<file path="src/rtl/sumador_4bit.sv">
// 4-bit ripple-carry adder with combinational and registered sum/carry outputs.
// Optional signed-overflow outputs Ovf/Ovf_r are built when SUMADOR_4BIT_OVF_EN is defined.
module sumador_4bit (
   input  logic       clk,
   input  logic       rst_n,
   input  logic [3:0] A,
   input  logic [3:0] B,
   output logic [3:0] Sum,
   output logic       Cout,
   output logic [3:0] Sum_r,
   output logic       Cout_r
`ifdef SUMADOR_4BIT_OVF_EN
   ,
   output logic       Ovf,
   output logic       Ovf_r
`endif
);

   logic [4:0] carry_s;
   logic [3:0] sum_d;
   logic [3:0] sum_q;
   logic       cout_d;
   logic       cout_q;

   assign carry_s[0] = 1'b0;

   // One full-adder cell per bit; carries ripple from bit 0 upward.
   for (genvar i = 0; i < 4; i++) begin : g_fa
      assign Sum[i]         = A[i] ^ B[i] ^ carry_s[i];
      assign carry_s[i + 1] = (A[i] & B[i]) | (carry_s[i] & (A[i] ^ B[i]));
   end

   assign Cout = carry_s[4];

   // Next-state for the result stage; reset is sampled synchronously.
   always_comb begin
      sum_d  = 4'd0;
      cout_d = 1'b0;
      if (rst_n) begin
         sum_d  = Sum;
         cout_d = Cout;
      end else begin
         sum_d  = 4'd0;
         cout_d = 1'b0;
      end
   end

   // Result stage register.
   always_ff @(posedge clk) begin
      sum_q  <= sum_d;
      cout_q <= cout_d;
   end

   assign Sum_r  = sum_q;
   assign Cout_r = cout_q;

`ifdef SUMADOR_4BIT_OVF_EN
   logic ovf_d;
   logic ovf_q;

   // Signed overflow: carry into the sign bit differs from carry out of it.
   assign Ovf = carry_s[3] ^ carry_s[4];

   // Next-state for the overflow flag, same reset behaviour as the sum stage.
   always_comb begin
      ovf_d = 1'b0;
      if (rst_n) begin
         ovf_d = Ovf;
      end else begin
         ovf_d = 1'b0;
      end
   end

   // Overflow flag register.
   always_ff @(posedge clk) begin
      ovf_q <= ovf_d;
   end

   assign Ovf_r = ovf_q;
`endif

endmodule

</file>
<file path="config.mk">
export PLATFORM = ihp-sg13g2
export DESIGN_NAME = sumador_4bit
export DESIGN_NICKNAME = d
export VERILOG_FILES = /design/src/rtl/sumador_4bit.sv
export SDC_FILE = /design/constraint.sdc
export NUM_CORES = 1
export LEC_CHECK = 0
export BUFFER_PORTS_ARGS = -buffer_cell sg13g2_buf_2
export CORE_AREA = 25 25 88 91
export CTS_CLUSTER_DIAMETER = 100
export CTS_CLUSTER_SIZE = 4
export DETAILED_ROUTE_END_ITERATION = 8
export DIE_AREA = 0 0 113 116
export PLACE_DENSITY_LB_ADDON = 0.05
export SLEW_MARGIN = 40
export SYNTH_ARGS = -nofsm -noshare
export SYNTH_HDL_FRONTEND = slang
export SYNTH_SLANG_ARGS = --single-unit
</file>
<file path="constraint.sdc">
create_clock -name clk -period 1.9 [get_ports clk]
set_input_delay 0.38 -clock clk [delete_from_list [all_inputs] [get_ports clk]]
set_output_delay 0.38 -clock clk [all_outputs]
set_load 0.1 [all_outputs]
</file>
==> results of run 1 <==
kinds of logic (layout without fill, tap and decap cells):
group / after synthesis / count (layout) / synth area share
muxes: 1 / 1 / 0.03413
other: 1 / 5 / 0.01365
buffers and inverters: 1 / 24 / 0.01024
xor gates and xnor gates: 7 / 7 / 0.1911
DFF: 5 / 5 / 0.4608
and+or+nand+nor: 15 / 15 / 0.2355
AOI/OAI and AO/OA: 3 / 3 / 0.05454
metrics by stage:
step	total power, mW	hold slack [ps]	area (um2)
final	0.3583	418.4	765.7
after detailed placement	0.3034	575.1	733.0
after global routing	0.3748	434.2	765.7
after global placement	0.3043	573.8	733.0
after floorplan	0.2691	466.5	560.7
after CTS	0.3635	423.2	765.7
path summary, 6_finish.rpt:
| path | endpoint | slack (ps) |
|---|---|---|
| setup / recovery | Cout | 410 |
| hold / removal | Sum_r[2]$_SDFF_PN0_ | 420 |
cells in the mapped netlist, drive strengths merged:
cell	instances
inv	1
tiehi	1
a21oi	1
nand2	5
dfrbpq	5
xnor2	4
nand3	1
and2	4
o21ai	1
or2	2
mux2	1
xor2	3
nor2	3
a22oi	1
report_power, final:
part	total, mW	internal [mW]	switching, mW
Combinational	0.144	0.0319	0.112
Sequential	0.155	0.154	0.00122
Clock	0.0592	0.0325	0.0265
Total	0.358	0.219	0.140
state kept, by name, summed over array words and instances (netlist names):
signal and flops:
Sum_r 4, Cout_r 1
layout make-up:
cell class	instances	area [um2]	share of cell area
multi-input combinational	26	274.0	0.3578
sequential	5	244.9	0.3199
timing repair buffer	19	172.4	0.2251
tie	5	36.29	0.04739
clock buffer	3	27.22	0.03555
inverter	1	5.443	0.007109
clock inverter	1	5.443	0.007109
worst max-delay path, stage by stage:
cell     delay [ps]
buf_2            70
a22oi_1          90
o21ai_1         150
nand3_1         140
nand2_1          60
buf_2           220
per-layer routing:
layer   GRT usage  up-vias  wire, um
Metal1          -      157         -
Metal2    0.04114      114       800
Metal3    0.02128        0       521
Metal4          0        0         0
Metal5          0        -         0
==> flow_summary.ini, run 1 <==
[status]
outcome = complete, no violations

[route]
viasPerCell = 4.517
drtIter0Drc = 18
wl_um = 1322
post_drt_wl_per_cell_um = 22.03
ant_nets = 0
remaining_drc_errors = 0
first_pass_iters = 2
vias = 271

[place]
port_buffers = 19
place_congestion = 0.4896
dpl.hpwl_um = 1207
pre_cts_ws_ps = 397.3
dp_cells = 56

[global_route]
grt_first_pass_wirelength_um = 1965
grt_pass1_vias = 312
grt_max_degree = 6
antenna_found_initial = 0
grt.total_usage = 0.01511
grt_overflow = 0

[floorplan]
core-area_um2 = 4010
tap-cell-count = 0
die_y_um = 116
start_util = 0.1326
io_pins = 20
fp.dieW_um = 113
die_area_um2 = 13110
rows = 17

[clock_network]
hold_buffers = 0
h-tree-depth = 1
numCtsBuffers = 3
cts_root_buffer = buf_2
worst_setup_hold_path_clk_slew_ps = 40
cts_tree = built
cts_resized = 0
clock_path_buffers = 2
cts_setup_buffers = 0
clock_sinks = 5

[sta]
finalMaxSlewViolations = 0
period_share = 0.7852
post-route-min-period_ps = 1492
fmax_mhz = 670.3
finalHoldViolCount = 0
worstMarginPinSlew_ps = 218.3
setup_viol = 0
tns_ps = 0
drv_fanout = 0
final.setup.worst_slack_ps = 408.2
rsz0062_at_grt = no
maxSlewHeadroom = 0.9129

[cells_and_area]
drive_above_1_share = 0.3833
syn2layout_area_growth_pct = 44.03
fin_util = 0.1910
final_cell_mix = buf_2, dfrbpq_1, tiehi
fin_nets = 71
fillers = 309
layout_commonest_cell = buf_2
final-instance-count-excl-fill = 60
n_antenna_cell = 0

[yosys]
yosys-top-cells-area = dfrbpq_1, xnor2_1, xor2_1
yosysWarnings = 1
ys_seq_elements = 5
synth_top_area_cell = dfrbpq_1
synth_top_area_frac = 0.4608
synth_cells = 33
seq_area_frac_synth = 0.4608
synth.distinct_cells = 15
synth.avg_cell_area_um2 = 16.11
netlist_area_um2 = 531.6

[min_path]
min-delay-start = rst_n
hold_path_depth = 2
min_path_type = input pin to register

[critical_path]
cp-end-kind = primary output
worstSetupStartpointType = input pin
crit_type = input pin to primary output
path_max_fanout = 3
critPathRequiredTime_ps = 1520
worstSetupStartpoint = B[0]
crit_arrival_ps = 1110

[power]
max-vdd-ir-drop_uv = 565.7
leakage_nw = 201.2
power_density_nw_per_um2 = 467.9

[job]
max_cap_violations = 0
Power figures use the tool's default switching activity.
==> inputs of run 2 (changes only) <==
Clock period 1.9 ns to 1.25 ns, I/O delays scaled along.
==> flow_summary.ini, run 2 (synthesis results as in run 1) <==
[floorplan]
die_area_um2 = 13110
tap-cell-count = 0
rows = 17
start_util = 0.1326
io_pins = 20
core-area_um2 = 4010
die_y_um = 116
fp.dieW_um = 113

[route]
metal4WireLength_um = 0
viasPerCell = 4.302
post_drt_wl_per_cell_um = 21.92
wl_metal2_um = 869
vias = 271
wl_metal3_um = 511
wl_um = 1381
first_pass_iters = 3
drtIter0Drc = 11
ant_nets = 0
remaining_drc_errors = 0

[global_route]
grt_max_degree = 6
grt_first_pass_wirelength_um = 1972
grt_overflow = 0
grt.total_usage = 0.01558
antenna_found_initial = 0
grt_pass1_vias = 305

[place]
dpl.hpwl_um = 1241
dp_cells = 59
place_congestion = 0.4901
port_buffers = 19

[sta]
drv_fanout = 0
fmax_mhz = 838.0
finalHoldViolCount = 0
setup_viol = 0
post-route-min-period_ps = 1193
maxSlewHeadroom = 0.9124
rsz0062_at_grt = no
finalMaxSlewViolations = 0
tns_ps = 0
worstMarginPinSlew_ps = 219.5
fin_hold_ws_ps = 290.2
period_share = 0.9547

[critical_path]
crit_type = input pin to primary output
path_max_fanout = 3
cp_cell_sequence = buf_2 -> a22oi_1 -> o21ai_1 -> nand2_2 -> xor2_1 -> buf_16
worstSetupStartpointType = input pin
crit_arrival_ps = 940
critPathRequiredTime_ps = 1000
cp-end-kind = primary output
cp_slowest_cell = xor2_1
max_stage_delay_ps = 170

[clock_network]
hold_buffers = 0
cts_root_buffer = buf_2
cts_resized = 0
clock_path_buffers = 2
h-tree-depth = 1
worst_setup_hold_path_clk_slew_ps = 40
cts_tree = built
cts_setup_buffers = 0
clock_sinks = 5
numCtsBuffers = 3

[cells_and_area]
fin_nets = 74
regArea_um2 = 244.9
final-instance-count-excl-fill = 63
syn2layout_area_growth_pct = 61.77
largest_reg_flops = 4
fillers = 307
layout_commonest_cell = buf_2
multiInputGateArea_um2 = 274.0
n_antenna_cell = 0
final_cell_mix = buf_2, dfrbpq_1, tiehi
drive_above_1_share = 0.3651

[job]
max_cap_violations = 0

[power]
max-vdd-ir-drop_uv = 897.4
leakage_nw = 197.7
power_density_nw_per_um2 = 679.2

[status]
outcome = complete, no violations

[min_path]
min_path_type = input pin to register
==> run 2: cell types whose count changed in the layout (fill, tap and decap cells not counted), sizes merged <==
cell	before	now
buf	22	25
==> run 2: worst paths after layout <==
kind	from	cells past startpoint	to
setup / recovery	A[1]	6	Sum[3]
hold / removal	rst_n	2	Sum_r[1]$_SDFF_PN0_
==> run 2: final cells by class <==
| type | instances | share of cell area |
|---|---|---|
| Tie cell | 5 | 0.04219 |
| Sequential cell | 5 | 0.2848 |
| Timing Repair Buffer | 22 | 0.3101 |
| Clock inverter | 1 | 0.006329 |
| Inverter | 1 | 0.006329 |
| Multi-Input combinational cell | 26 | 0.3186 |
| Clock buffer | 3 | 0.03165 |
==> run 2: metal layers <==
metal | GRT usage | part of all wire
Metal4 | 0 | 0
Metal5 | 0 | 0
Metal2 | 0.04290 | 0.63
Metal3 | 0.02156 | 0.37
==> run 2: report_power, final <==
group | internal [mW] | switching (mW) | total [mW]
Clock | 0.0494 | 0.0412 | 0.0908
Sequential | 0.234 | 0.00178 | 0.236
Combinational | 0.0800 | 0.177 | 0.257
Total | 0.364 | 0.220 | 0.584
==> run 2: worst max-delay path: cells and delay by family <==
kind                      cells  cell delay (ps)
and+or+nand+nor               1               90
buffers and inverters         2              210
xor gates and xnor gates      1              170
AOI/OAI and AO/OA             2              230
==> run 2: through the flow <==
stage	area (um2)	setup WS (ps)	util	power (mW)
3_3_place_gp	827.4	41.79	0.2063	0.5008
2_1_floorplan	560.7	-181.8	-	0.4090
5_1_grt	860.0	7.671	0.2145	0.6030
3_5_place_dp	827.4	42.68	0.2063	0.4989
4_1_cts	860.0	42.87	0.2145	0.5900
6_report	860.0	56.67	0.2145	0.5841
==> inputs of run 3 (changes only) <==
Settings changed: CTS_CLUSTER_SIZE 4 to 6, PLACE_DENSITY_LB_ADDON 0.05 to not set.
==> flow_summary.ini, run 3 (synthesis results as in run 1) <==
[global_route]
grt.total_usage = 0.01558
grt_max_degree = 6
grt_overflow = 0
antenna_found_initial = 0
grt_first_pass_wirelength_um = 1987
grt_pass1_vias = 275

[status]
outcome = complete, no violations

[floorplan]
rows = 17
die_area_um2 = 13110
start_util = 0.1326
die_y_um = 116
io_pins = 20
fp.dieW_um = 113
tap-cell-count = 0
core-area_um2 = 4010

[cells_and_area]
fin_nets = 76
regArea_um2 = 244.9
multiInputGateArea_um2 = 274.0
layout_commonest_cell = buf_2
largest_reg_flops = 4
syn2layout_area_growth_pct = 83.62
final_cell_mix = buf_2, dfrbpq_1, tiehi, buf_1
drive_above_1_share = 0.3538
fillers = 293
final-instance-count-excl-fill = 65
n_antenna_cell = 0
final_area_um2 = 976.1

[sta]
final.setup.worst_slack_ps = 40.16
fmax_mhz = 826.6
finalMaxSlewViolations = 0
drv_fanout = 0
setup_viol = 0
post-route-min-period_ps = 1210
rsz0062_at_grt = yes
worstMarginPinSlew_ps = 218.4
period_share = 0.9679
maxSlewHeadroom = 0.9129
finalHoldViolCount = 0

[route]
viasPerCell = 4.338
wl_um = 1511
ant_nets = 0
vias = 282
first_pass_iters = 4
drtIter0Drc = 19
post_drt_wl_per_cell_um = 23.25
remaining_drc_errors = 0

[critical_path]
path_max_fanout = 2
crit_type = input pin to primary output
critPathRequiredTime_ps = 1000
crit_arrival_ps = 960
cp_cell_sequence = buf_16 -> a22oi_1 -> o21ai_1 -> nand2_2 -> xor2_1 -> buf_16
critPathMostFrequentCell = buf_16
cp-end-kind = primary output
cp_slowest_cell = xor2_1
worstSetupStartpointType = input pin
max_stage_delay_ps = 180

[power]
leakage_nw = 195.4
power_density_nw_per_um2 = 615.2
total_power_mw = 0.6005
max-vdd-ir-drop_uv = 879.5

[place]
pre_cts_ws_ps = -9.268
port_buffers = 19
place_area_um2 = 805.6
dp_cells = 56
place_congestion = 0.4935

[job]
max_cap_violations = 0

[clock_network]
worst_setup_hold_path_clk_slew_ps = 30
hold_buffers = 0
clock_path_buffers = 2
cts_root_buffer = buf_2
clock_sinks = 5
cts_tree = built
numCtsBuffers = 3
h-tree-depth = 1

[min_path]
min_path_type = input pin to register
==> run 3: where the power goes <==
part / total (mW) / switching (mW) / internal (mW)
sequential: 0.236 / 0.00187 / 0.234
clock: 0.0890 / 0.0394 / 0.0494
combinational: 0.275 / 0.179 / 0.0962
total: 0.600 / 0.220 / 0.380
==> run 3: area by class of cell <==
type,count,share of cell area
multi-input cells,26,0.2807
tie cells,5,0.03717
flip-flops and latches,5,0.2509
inverters,1,0.005576
clock buffers,3,0.02788
clock inverters,1,0.005576
repair buffers,24,0.3922
==> run 3: path summary, 6_finish.rpt <==
path	slack, ps	end	cells after the start	start
setup / recovery	40	Sum[3]	6	A[0]
hold / removal	290	Sum_r[1]$_SDFF_PN0_	2	rst_n
==> run 3: through the flow <==
step | setup TNS [ps] | hold WS [ps] | util
global route | -49.69 | 299.7 | 0.2434
detailed placement | -9.268 | 441.4 | 0.2009
global placement | 0 | 438.2 | 0.2009
CTS | 0 | 292.8 | 0.2109
finish | 0 | 289.7 | 0.2434
floorplan | -444.8 | 336.5 | -
==> run 3: critical path: cells and delay by family <==
kind / cells / cell delay, ps
xor gates and xnor gates: 1 / 180
and+or+nand+nor: 1 / 100
AOI/OAI and AO/OA: 2 / 240
buffers and inverters: 2 / 190
==> run 3: routing by layer <==
| layer | routed length [um] | global-route usage |
|---|---|---|
| Metal4 | 15 | 0 |
| Metal5 | 0 | 0 |
| Metal3 | 529 | 0.02184 |
| Metal2 | 966 | 0.04255 |
==> run 3: repair_timing <==
action                                  CTS  global route
hold endpoints to repair                  0             0
endpoints found under the setup margin    1             2
setup buffers                             1             4
pin swaps                                 2             4
gates resized for setup                   0             6
cloned                                    0             0
